### src/rtl/mc_pkg.sv
// Shared definitions for the multi-cycle MIPS main control FSM:
// opcode values, state encoding and datapath select encodings.
package mc_pkg;

  // Opcode field values (IR[31:26])
  localparam logic [5:0] OP_RTYPE = 6'b000000;
  localparam logic [5:0] OP_ADDI  = 6'b001000;
  localparam logic [5:0] OP_LI    = 6'b100111;
  localparam logic [5:0] OP_LW    = 6'b100011;
  localparam logic [5:0] OP_SW    = 6'b101011;
  localparam logic [5:0] OP_BEQ   = 6'b000100;
  localparam logic [5:0] OP_J     = 6'b000010;

  // Controller states; the encoding is visible on state_o for debug
  typedef enum logic [3:0] {
    IDLE     = 4'd0,
    FETCH    = 4'd1,
    DECODE   = 4'd2,
    MEMADR   = 4'd3,
    MEMRD    = 4'd4,
    MEMWB    = 4'd5,
    MEMWR    = 4'd6,
    RTYPE_EX = 4'd7,
    ADDI_EX  = 4'd8,
    ALU_WB   = 4'd9,
    BRANCH   = 4'd10,
    JUMP     = 4'd11,
    ERROR    = 4'd12
  } state_t;

  // ALU operation select
  localparam logic [1:0] ALU_ADD   = 2'b00;
  localparam logic [1:0] ALU_SUB   = 2'b01;
  localparam logic [1:0] ALU_FUNCT = 2'b10;

  // ALU B operand select
  localparam logic [1:0] ASB_RT      = 2'b00;
  localparam logic [1:0] ASB_FOUR    = 2'b01;
  localparam logic [1:0] ASB_IMM     = 2'b10;
  localparam logic [1:0] ASB_IMM_SH2 = 2'b11;

  // PC source select
  localparam logic [1:0] PC_ALU    = 2'b00;
  localparam logic [1:0] PC_ALUOUT = 2'b01;
  localparam logic [1:0] PC_JUMP   = 2'b10;

  // State following DECODE for a given opcode; unknown opcodes trap
  function automatic state_t decode_next(input logic [5:0] op);
    case (op)
      OP_RTYPE:      return RTYPE_EX;
      OP_ADDI, OP_LI: return ADDI_EX;
      OP_LW, OP_SW:  return MEMADR;
      OP_BEQ:        return BRANCH;
      OP_J:          return JUMP;
      default:       return ERROR;
    endcase
  endfunction

  // States that hold the memory port and wait for mem_ready
  function automatic logic is_mem_wait(input state_t s);
    return (s == FETCH) || (s == MEMRD) || (s == MEMWR);
  endfunction

endpackage

### src/rtl/mc_wait_timer.sv
// Memory wait counter: counts consecutive stalled cycles and flags when
// the count has reached TIMEOUT.
module mc_wait_timer #(
  parameter int TIMEOUT = 15,
  parameter int CNT_W   = 4
) (
  input  logic clk,
  input  logic rst_n,
  input  logic clr,
  input  logic inc,
  output logic expired
);

  logic [CNT_W-1:0] cnt_reg;

  // Clear has priority; the count saturates at TIMEOUT
  always_ff @(posedge clk or negedge rst_n) begin
    if (!rst_n) begin
      cnt_reg <= '0;
    end else if (clr) begin
      cnt_reg <= '0;
    end else if (inc && (cnt_reg != CNT_W'(TIMEOUT))) begin
      cnt_reg <= cnt_reg + 1'b1;
    end
  end

  assign expired = (cnt_reg == CNT_W'(TIMEOUT));

endmodule

### src/rtl/multicycle_ctrl.sv
// Main control FSM for the multi-cycle MIPS datapath. Sequences fetch,
// decode, execute, memory and writeback; traps on illegal opcodes and on
// memory wait timeouts. Datapath controls are decoded from the state.
module multicycle_ctrl
  import mc_pkg::*;
#(
  parameter int TIMEOUT = 15,
  parameter int CNT_W   = 4
) (
  input  logic       clk,
  input  logic       rst_n,
  input  logic [5:0] opcode,
  input  logic       zero,
  input  logic       mem_ready,
  output logic       iord,
  output logic       mem_read,
  output logic       mem_write,
  output logic       ir_write,
  output logic       pc_write,
  output logic [1:0] pc_src,
  output logic       alu_src_a,
  output logic [1:0] alu_src_b,
  output logic [1:0] alu_op,
  output logic       reg_dst,
  output logic       reg_write,
  output logic       mem_to_reg,
  output logic       illegal_op,
  output logic       bus_err,
  output logic [3:0] state_o
);

  state_t state_reg;
  logic   dst_reg;
  logic   illegal_reg;
  logic   bus_err_reg;

  logic   waiting;
  logic   timer_clr;
  logic   timer_inc;
  logic   timer_expired;
  logic   timeout;

  // Counter runs only while a memory state is stalled; leaving those
  // states or any completed access resets it, so every entry starts at 0
  assign waiting   = is_mem_wait(state_reg);
  assign timer_clr = mem_ready || !waiting;
  assign timer_inc = waiting && !mem_ready;
  assign timeout   = timer_inc && timer_expired;

  mc_wait_timer #(
    .TIMEOUT (TIMEOUT),
    .CNT_W   (CNT_W)
  ) u_wait_timer (
    .clk     (clk),
    .rst_n   (rst_n),
    .clr     (timer_clr),
    .inc     (timer_inc),
    .expired (timer_expired)
  );

  // State sequencing, writeback destination capture and sticky trap flags
  always_ff @(posedge clk or negedge rst_n) begin
    if (!rst_n) begin
      state_reg   <= IDLE;
      dst_reg     <= 1'b0;
      illegal_reg <= 1'b0;
      bus_err_reg <= 1'b0;
    end else begin
      case (state_reg)
        IDLE: state_reg <= FETCH;
        FETCH: begin
          if (mem_ready) begin
            state_reg <= DECODE;
          end else if (timeout) begin
            state_reg   <= ERROR;
            bus_err_reg <= 1'b1;
          end
        end
        DECODE: begin
          state_reg <= decode_next(opcode);
          if (decode_next(opcode) == ERROR) illegal_reg <= 1'b1;
        end
        MEMADR: state_reg <= (opcode == OP_LW) ? MEMRD : MEMWR;
        MEMRD: begin
          if (mem_ready) begin
            state_reg <= MEMWB;
          end else if (timeout) begin
            state_reg   <= ERROR;
            bus_err_reg <= 1'b1;
          end
        end
        MEMWB: state_reg <= FETCH;
        MEMWR: begin
          if (mem_ready) begin
            state_reg <= FETCH;
          end else if (timeout) begin
            state_reg   <= ERROR;
            bus_err_reg <= 1'b1;
          end
        end
        RTYPE_EX: begin
          dst_reg   <= 1'b1;
          state_reg <= ALU_WB;
        end
        ADDI_EX: begin
          dst_reg   <= 1'b0;
          state_reg <= ALU_WB;
        end
        ALU_WB, BRANCH, JUMP: state_reg <= FETCH;
        ERROR:   state_reg <= ERROR;
        default: state_reg <= ERROR;
      endcase
    end
  end

  // Datapath controls decoded from the current state
  always_comb begin
    iord       = 1'b0;
    mem_read   = 1'b0;
    mem_write  = 1'b0;
    ir_write   = 1'b0;
    pc_write   = 1'b0;
    pc_src     = PC_ALU;
    alu_src_a  = 1'b0;
    alu_src_b  = ASB_RT;
    alu_op     = ALU_ADD;
    reg_dst    = 1'b0;
    reg_write  = 1'b0;
    mem_to_reg = 1'b0;
    case (state_reg)
      FETCH: begin
        mem_read  = 1'b1;
        alu_src_b = ASB_FOUR;
        ir_write  = mem_ready;
        pc_write  = mem_ready;
      end
      DECODE: alu_src_b = ASB_IMM_SH2;
      MEMADR: begin
        alu_src_a = 1'b1;
        alu_src_b = ASB_IMM;
      end
      MEMRD: begin
        iord     = 1'b1;
        mem_read = 1'b1;
      end
      MEMWB: begin
        mem_to_reg = 1'b1;
        reg_write  = 1'b1;
      end
      MEMWR: begin
        iord      = 1'b1;
        mem_write = 1'b1;
      end
      RTYPE_EX: begin
        alu_src_a = 1'b1;
        alu_op    = ALU_FUNCT;
      end
      ADDI_EX: begin
        alu_src_a = 1'b1;
        alu_src_b = ASB_IMM;
      end
      ALU_WB: begin
        reg_write = 1'b1;
        reg_dst   = dst_reg;
      end
      BRANCH: begin
        alu_src_a = 1'b1;
        alu_op    = ALU_SUB;
        pc_src    = PC_ALUOUT;
        pc_write  = zero;
      end
      JUMP: begin
        pc_src   = PC_JUMP;
        pc_write = 1'b1;
      end
      default: ;
    endcase
  end

  assign illegal_op = illegal_reg;
  assign bus_err    = bus_err_reg;
  assign state_o    = state_reg;

endmodule

### config.mk
export PLATFORM = ihp-sg13g2
export DESIGN_NAME = multicycle_ctrl
export DESIGN_NICKNAME = d
export VERILOG_FILES = /design/src/rtl/mc_pkg.sv /design/src/rtl/mc_wait_timer.sv /design/src/rtl/multicycle_ctrl.sv
export SDC_FILE = /design/constraint.sdc
export NUM_CORES = 1
export LEC_CHECK = 0
export ABC_AREA = 1
export BUFFER_PORTS_ARGS = -buffer_cell sg13g2_buf_2
export CAP_MARGIN = 20
export CORE_AREA = 17 17 80 83
export DETAILED_ROUTE_END_ITERATION = 10
export DIE_AREA = 0 0 97 100
export HOLD_SLACK_MARGIN = 0.15
export PLACE_DENSITY = 0.57
export SLEW_MARGIN = 30
export SYNTH_ARGS = -nofsm -noshare
export SYNTH_HDL_FRONTEND = slang
export SYNTH_SLANG_ARGS = --single-unit
### constraint.sdc
create_clock -name clk -period 3 [get_ports clk]
set_clock_uncertainty 0.1 [all_clocks]
set_input_delay 0.3 -clock clk [delete_from_list [all_inputs] [get_ports clk]]
set_output_delay 0.3 -clock clk [all_outputs]
set_load 0.005 [all_outputs]
==> results.toml, run 1 <==
[sta]
fin_crit_ns = 1.41
tightest_slew_ns = 0.202
setup_slack_ns = 1.59
rsz0062_at_grt = "false"
slew_violations = 0
maxSlewHeadroom_pct = 91.9
fmax_ghz = 0.710
setup_viol = 0
drv_fanout = 0
period_share_pct = 46.9
fin_setup_tns_ns = 0
finalHoldViolations = 0

[detailed_routing]
wl_mm = 3.11
route.metal3.wl_mm = 1.21
dr_total_vias = 811
routed_via_density = 5.34
metal4_length_microns = 48
wl_metal2_mm = 1.85
drc = 0
drt_iter0_markers = 46
dr.pass1.iters = 4
detail_route.wl_per_cell_microns = 20.5
ant_nets = 0
maxUsedRoutingLayer = "Metal4"

[pwr]
power_density_nw_per_um2 = 149
ir_drop_mv = 1.08
p_leak_nw = 132

[clock_tree]
htreeDepth = 1
cts-root-buf = "buf_2"
postCtsSetupBuffers = 0
clock_latency_ns = 0.17
cts_max_path_buffers = 2
cts_buffers = 3
cts_resized = 0
cts_tree = "built"
numClockSinks = 11
clkTransAtPathRegs_ns = 0.08
ctsHoldBuffers = 0

[yosys]
synth-simple-area-share_pct = 40.4
synthTopCellsByArea = "dfrbpq_1, nand2_1, inv_1"
synth_area_sq_um = 1420
ys_warn_count = 1
syn-instance-count = 118
yosys.area.top_type_share_pct = 37.9
yosys.area_share.xor_xnor_pct = 2.04
syn_avg_cell_area_sq_um = 12.1
synth_compound_area_share_pct = 10.2
ys_types = 20
synth_nets = 128
synth_comb_area_leader = "simple AND/OR/NAND/NOR gates"
synth_area_leader_cell = "dfrbpq_1"
yosysSeqAreaShare_pct = 37.9
synthMuxAreaShare_pct = 0
ys_ff_latch = 11

[placed_design]
gp_congestion = 0.504
io_buffers = 30
placedCellCount = 148
dp_hpwl_mm = 2.68
pre_cts_slack_ns = 1.80

[floorplan]
core_sq_um = 3770
start_util_pct = 37.7
boundaryPins = 31
num_rows = 16
die_h_microns = 100
die_w_microns = 97
num_tap_cells = 0
dieArea_sq_um = 9700

[final_layout]
final_common_cell = "buf_2"
layout.cells.non_filler = 152
num_antenna_cells = 0
final_cell_mix = "buf_2, nand2_1, inv_1"
final_nets = 163
drive_gt1_share_pct = 29.6
area_delta_synth_final_pct = 21.4
nFillCells = 253

[worst_setup_path]
r2r_end = "state_o[0]"
start_kind = "flip-flop"
timing.critical_path.to_type = "primary output"
rrSetupSlack_ns = 1.85
critPathRequiredTime_ns = 2.60
reg2regPathDepth = 9
crit_type = "reg2out"
worstPathArrival_ns = 1.01
regToRegStartpoint = "state_o[0]"
cp_max_fo = 8

[grt]
grt_pass1_vias = 820
grt-ovfl-total = 0
grt_max_degree = 9
antenna_found_initial = 0
grt_use_total_pct = 4.72
grt_first_pass_wirelength_mm = 5.00

[run]
drv_cap = 0

[hold_path]
hold_path_class = "reg2reg"
hold_path_depth = 1
hold_end = "illegal_op"
holdCritStartpoint = "illegal_op"

[outcome]
status = "complete, no violations"
[layout make-up]
cell class                      instances  area, sq um  share of cell area, %
Clock buffer                            3         27.2                   1.58
Sequential cell                        11          539                   31.2
Inverter                               21          127                   7.35
Multi-Input combinational cell         85          749                   43.4
Clock inverter                          1         5.44                  0.315
Timing Repair Buffer                   31          279                   16.2
[worst max-delay path by stage]
stage               startpoint         to  slack [ns]  depth (start not counted)
floorplan           state_o[3]  pc_src[0]        1.93                          7
global placement    state_o[3]  alu_src_a        1.80                          7
detailed placement  state_o[0]   pc_write        1.80                          6
CTS                 state_o[0]   pc_write        1.58                          6
global route        state_o[0]   pc_write        1.49                          6
finish              state_o[0]   pc_write        1.59                          6
[stage by stage]
| step | hold WS [ns] | util [%] | cell area [sq um] | total power [W] |
|---|---|---|---|---|
| after floorplan | 0.171 | - | 1420 | 0.000200 |
| after global placement | 0.173 | 44.9 | 1690 | 0.000208 |
| after detailed placement | 0.175 | 44.9 | 1690 | 0.000208 |
| after CTS | 0.195 | 45.8 | 1730 | 0.000259 |
| after global routing | 0.207 | 45.8 | 1730 | 0.000267 |
| final | 0.191 | 45.8 | 1730 | 0.000257 |
[layer usage]
layer / global-route usage [%] / vias to the layer above
Metal1: - / 449
Metal2: 13.3 / 345
Metal3: 6.65 / 17
Metal4: 0 / 0
Metal5: 0 / -
[power breakdown]
group / internal [W] / switching [W]
Sequential: 0.000192 / 0
Clock: 0.0000211 / 0.0000319
Combinational: 0.00000514 / 0.00000670
[cells by family after synthesis]
family                 count (synthesis)
flip-flops                            11
AND/OR/NAND/NOR                       67
buffers and inverters                 22
XOR/XNOR                               2
AO/OA/AOI/OAI                         16
[Yosys cell counts]
cell,number
nor2_1,13
nor2b_1,2
dfrbpq_1,11
nand2b_1,7
nand3_1,5
nor3_2,1
nor3_1,7
nor2_2,5
buf_1,1
xnor2_1,1
and3_1,1
nand2_2,3
o21ai_1,6
inv_4,2
inv_2,1
nand2_1,21
nand4_1,2
a21oi_1,10
xor2_1,1
inv_1,18
[critical path, stage by stage, from the launching register on]
cell	delay [ns]
dfrbpq_1	0.32
inv_4	0.07
nor2_2	0.08
nand2_1	0.08
nor2_1	0.12
nand2b_1	0.10
buf_2	0.08
(Power assumes the default switching activity.)
==> inputs of run 2 (changes only) <==
==> constraint.sdc (replaced) <==
create_clock -name clk -period 1.3 [get_ports clk]
set_clock_uncertainty 0.1 [all_clocks]
set_input_delay 0.13 -clock clk [delete_from_list [all_inputs] [get_ports clk]]
set_output_delay 0.13 -clock clk [all_outputs]
set_load 0.005 [all_outputs]
==> results.toml, run 2 (synthesis gave the netlist of run 1 again) <==
[outcome]
status = "complete, no violations"

[worst_setup_path]
critPathRequiredTime_ns = 1.07
path_common_cell = "nor2_1"
cp_max_fo = 5
crit_type = "reg2out"
start_kind = "flip-flop"
critPathMaxStageDelay_ns = 0.23
cp_cell_sequence = "inv_1, nor2_1, inv_2, nor2_1, nand2_1, nand4_1, buf_2"
path_buf_inv = 3
timing.critical_path.to_type = "primary output"
worst_path_max_delay_cell = "dfrbpq_2"
worstPathArrival_ns = 0.94
crit_family = "simple AND/OR/NAND/NOR gates"

[clock_tree]
clkTransAtPathRegs_ns = 0.07
cts-root-buf = "buf_2"
cts_tree = "built"
clock_latency_ns = 0.16
numClockSinks = 11
cts_buffers = 3
cts_max_path_buffers = 2
postCtsSetupBuffers = 0
htreeDepth = 1

[sta]
setup_viol = 0
finalHoldViolations = 0
rsz0062_at_grt = "false"
fin_setup_tns_ns = 0
fin_crit_ns = 1.17
slew_violations = 0
drv_fanout = 0
fmax_ghz = 0.852
period_share_pct = 90.3
maxSlewHeadroom_pct = 90.9
tightest_slew_ns = 0.227

[floorplan]
num_tap_cells = 0
num_rows = 16
core_sq_um = 3770
start_util_pct = 37.7
dieArea_sq_um = 9700
die_w_microns = 97
boundaryPins = 31
die_h_microns = 100

[detailed_routing]
detail_route.wl_per_cell_microns = 20.6
routed_via_density = 5.20
wl_mm = 3.16
dr.pass1.iters = 4
drc = 0
drt_iter0_markers = 61
dr_total_vias = 796
ant_nets = 0

[final_layout]
drive_gt1_share_pct = 31.4
final_cell_mix = "buf_2, nand2_1, inv_1"
num_antenna_cells = 0
final_cell_area_sq_um = 1750
final_common_cell = "buf_2"
final_util_pct = 46.3
final_nets = 164
nFillCells = 255
area_delta_synth_final_pct = 23.0

[pwr]
p_leak_nw = 131
ir_drop_mv = 2.46
power_density_nw_per_um2 = 339

[placed_design]
place_area_sq_um = 1690
gp_congestion = 0.496
dp_hpwl_mm = 2.65
io_buffers = 30

[hold_path]
hold_path_class = "in2reg"

[grt]
antenna_found_initial = 0
grt_max_degree = 9
grt-ovfl-total = 0
grt_first_pass_wirelength_mm = 5.07
grt_use_total_pct = 4.81
grt_pass1_vias = 843

[run]
drv_cap = 0
## run 2: cell types whose count changed in the layout (fill, tap and decap cells not counted), sizes merged
cell | before | now
dlygate4sd3 | 0 | 1
## run 2: timing repair
item / in CTS / in global routing
resized for setup: 0 / 3
endpoints found under the setup margin: 0 / 4
hold buffers: 1 / 0
endpoints found under the hold margin: 4 / 0
## run 2: path summary, 6_finish.rpt
kind	cells past startpoint	startpoint	slack [ns]	end
setup / recovery	7	state_o[3]	0.13	alu_src_a
hold / removal	4	opcode[3]	0.15	state_o[1]
setup reg to reg	8	state_o[2]	0.20	state_o[0]
hold reg to reg	1	bus_err	0.19	bus_err
max in group asynchronous	3	rst_n	0.38	u_wait_timer.cnt_reg[1]
min in group asynchronous	2	rst_n	0.43	u_wait_timer.cnt_reg[3]
## run 2: metal layers
| metal | vias to the layer above | GRT usage, % | share of wire (%) | routed length, microns |
|---|---|---|---|---|
| Metal3 | 17 | 6.65 | 39 | 1230 |
| Metal4 | 0 | 0 | 1.8 | 56 |
| Metal2 | 329 | 13.7 | 59 | 1870 |
| Metal5 | - | 0 | 0 | 0 |
| Metal1 | 450 | - | - | - |
## run 2: area by class of cell
type	instances	area, sq um	area share [%]
Clock buffer	3	27.2	1.56
Clock inverter	1	5.44	0.311
Inverter	21	129	7.37
Multi-Input combinational cell	85	749	42.8
Sequential cell	11	543	31.0
Timing Repair Buffer	32	296	16.9
## run 2: worst min-delay path, delay by kind of cell
kind / cells / cell delay [ns]
compound gates: 1 / 0.10
buf+inv: 1 / 0.07
simple gates: 2 / 0.09
## run 2: where the power goes
group | total (W) | switching (W) | internal, W
Combinational | 0.0000292 | 0.0000157 | 0.0000135
Sequential | 0.000445 | 0 | 0.000445
Clock | 0.000118 | 0.0000696 | 0.0000485
## run 2: per-stage QoR
step | hold slack [ns] | instances | worst slack [ns] | power (W)
2_1_floorplan | 0.127 | 118 | 0.330 | 0.000462
3_3_place_gp | 0.174 | 148 | 0.144 | 0.000479
3_5_place_dp | 0.176 | 148 | 0.158 | 0.000480
4_1_cts | 0.151 | 153 | 0.0553 | 0.000599
5_1_grt | 0.170 | 153 | 0.0284 | 0.000616
6_report | 0.151 | 153 | 0.126 | 0.000592
==> inputs of run 3 (changes only) <==
--- a/config.mk
+++ b/config.mk
@@ -8,9 +8,9 @@
 export ABC_AREA = 1
 export BUFFER_PORTS_ARGS = -buffer_cell sg13g2_buf_2
 export CAP_MARGIN = 20
-export CORE_AREA = 17 17 80 83
+export CORE_AREA = 20 20 83 86
 export DETAILED_ROUTE_END_ITERATION = 10
-export DIE_AREA = 0 0 97 100
+export DIE_AREA = 0 0 103 106
 export HOLD_SLACK_MARGIN = 0.15
 export PLACE_DENSITY = 0.57
 export SLEW_MARGIN = 30
==> results.toml, run 3 (synthesis gave the netlist of run 1 again) <==
[floorplan]
die_h_microns = 106
start_util_pct = 37.7
num_tap_cells = 0
boundaryPins = 31
num_rows = 16
die_w_microns = 103
dieArea_sq_um = 10900
core_sq_um = 3770

[grt]
grt_max_degree = 9
grt_first_pass_wirelength_mm = 5.23
grt_pass1_vias = 818
antenna_found_initial = 0
grt-ovfl-total = 0
grt_use_total_pct = 4.40

[detailed_routing]
drc = 0
dr_total_vias = 792
dr.pass1.iters = 4
detail_route.wl_per_cell_microns = 21.2
ant_nets = 0
drt_iter0_markers = 45
wl_mm = 3.26
routed_via_density = 5.14

[clock_tree]
clock_latency_ns = 0.17
htreeDepth = 1
cts_tree = "built"
cts-root-buf = "buf_2"
cts_max_path_buffers = 2
cts_buffers = 3
numClockSinks = 11
postCtsSetupBuffers = 0
clkTransAtPathRegs_ns = 0.07

[run]
drv_cap = 0

[pwr]
p_leak_nw = 131
power_density_nw_per_um2 = 339
finalPower_w = 0.000598
ir_drop_mv = 2.70

[sta]
fin_setup_tns_ns = 0
setup_slack_ns = 0.126
period_share_pct = 90.3
slew_violations = 0
tightest_slew_ns = 0.224
setup_viol = 0
drv_fanout = 0
rsz0062_at_grt = "false"
finalHoldViolations = 0
fmax_ghz = 0.852
maxSlewHeadroom_pct = 91.1
fin_crit_ns = 1.17

[final_layout]
final_cell_area_sq_um = 1760
area_delta_synth_final_pct = 24.0
nFillCells = 254
seq_area_sq_um = 543
drive_gt1_share_pct = 30.5
final_cell_mix = "buf_2, nand2_1, inv_1"
final_nets = 165
num_antenna_cells = 0
final_common_cell = "buf_2"
multi_input_area_sq_um = 749

[hold_path]
hold_path_class = "in2reg"
holdCritStartpoint = "mem_ready"
hold_end = "state_o[0]"
hold_path_depth = 5

[worst_setup_path]
cp_cell_sequence = "nor2_1, inv_1, nor2_1, nand2_1, nand4_1, buf_2"
start_kind = "flip-flop"
timing.critical_path.to_type = "primary output"
critPathRequiredTime_ns = 1.07
worst_path_max_delay_cell = "dfrbpq_1"
regToRegStartpoint = "state_o[2]"
critPathMaxStageDelay_ns = 0.25
worstPathArrival_ns = 0.94
path_common_cell = "nor2_1"
crit_type = "reg2out"
r2r_end = "state_o[0]"
cp_max_fo = 5
rrSetupSlack_ns = 0.20
reg2regPathDepth = 8

[placed_design]
gp_congestion = 0.508
pre_cts_slack_ns = 0.135
dp_hpwl_mm = 2.74
place_area_sq_um = 1690
io_buffers = 30

[outcome]
status = "complete, no violations"
==> run 3: cell types whose count changed in the layout (fill, tap and decap cells not counted) <==
cell	change
dlygate4sd3_1	+1
inv_1	+1
inv_2	-1
==> run 3: per-stage QoR <==
| stage | hold WS [ns] | utilization [%] | instances |
|---|---|---|---|
| after detailed placement | 0.175 | 44.9 | 148 |
| after floorplan | 0.127 | - | 118 |
| final | 0.168 | 46.7 | 154 |
| after global placement | 0.175 | 44.9 | 148 |
| after global routing | 0.169 | 46.7 | 154 |
| after CTS | 0.164 | 46.6 | 154 |
==> run 3: how the worst max path moves through the flow <==
stage	startpoint	endpoint
after floorplan	state_o[0]	state_o[0]
after global placement	state_o[0]	state_o[0]
after detailed placement	state_o[0]	state_o[0]
after CTS	state_o[0]	pc_write
after global routing	state_o[2]	pc_write
final	state_o[2]	alu_src_a
==> run 3: layout make-up <==
class                      count  share of cell area, %
clock buffer                   3                   1.54
clock inverter                 1                  0.309
inverter                      21                   7.20
multi-input combinational     85                   42.5
sequential                    11                   30.8
timing repair buffer          33                   17.7
==> run 3: what timing repair did <==
item	in CTS	in global routing
setup endpoints to repair	0	4
hold endpoints to repair	5	0
gates resized for setup	0	2
hold buffers	2	0
==> run 3: where the power goes <==
part           switching [W]  internal [W]   total, W
Combinational      0.0000158     0.0000151  0.0000309
Sequential                 0      0.000444   0.000444
Clock              0.0000748     0.0000486   0.000124
Total              0.0000906      0.000508   0.000598
==> run 3: per-layer routing <==
layer | up-vias | global-route usage [%] | routed length (microns)
Metal1 | 452 | - | -
Metal2 | 336 | 12.6 | 2010
Metal3 | 4 | 5.99 | 1240
Metal4 | 0 | 0 | 5
Metal5 | - | 0 | 0
==> run 3: critical path, delay by kind of cell (launching register included) <==
| kind | cells | cell delay, ns |
|---|---|---|
| buffers and inverters | 2 | 0.18 |
| AND/OR/NAND/NOR | 4 | 0.35 |
| flip-flops | 1 | 0.25 |
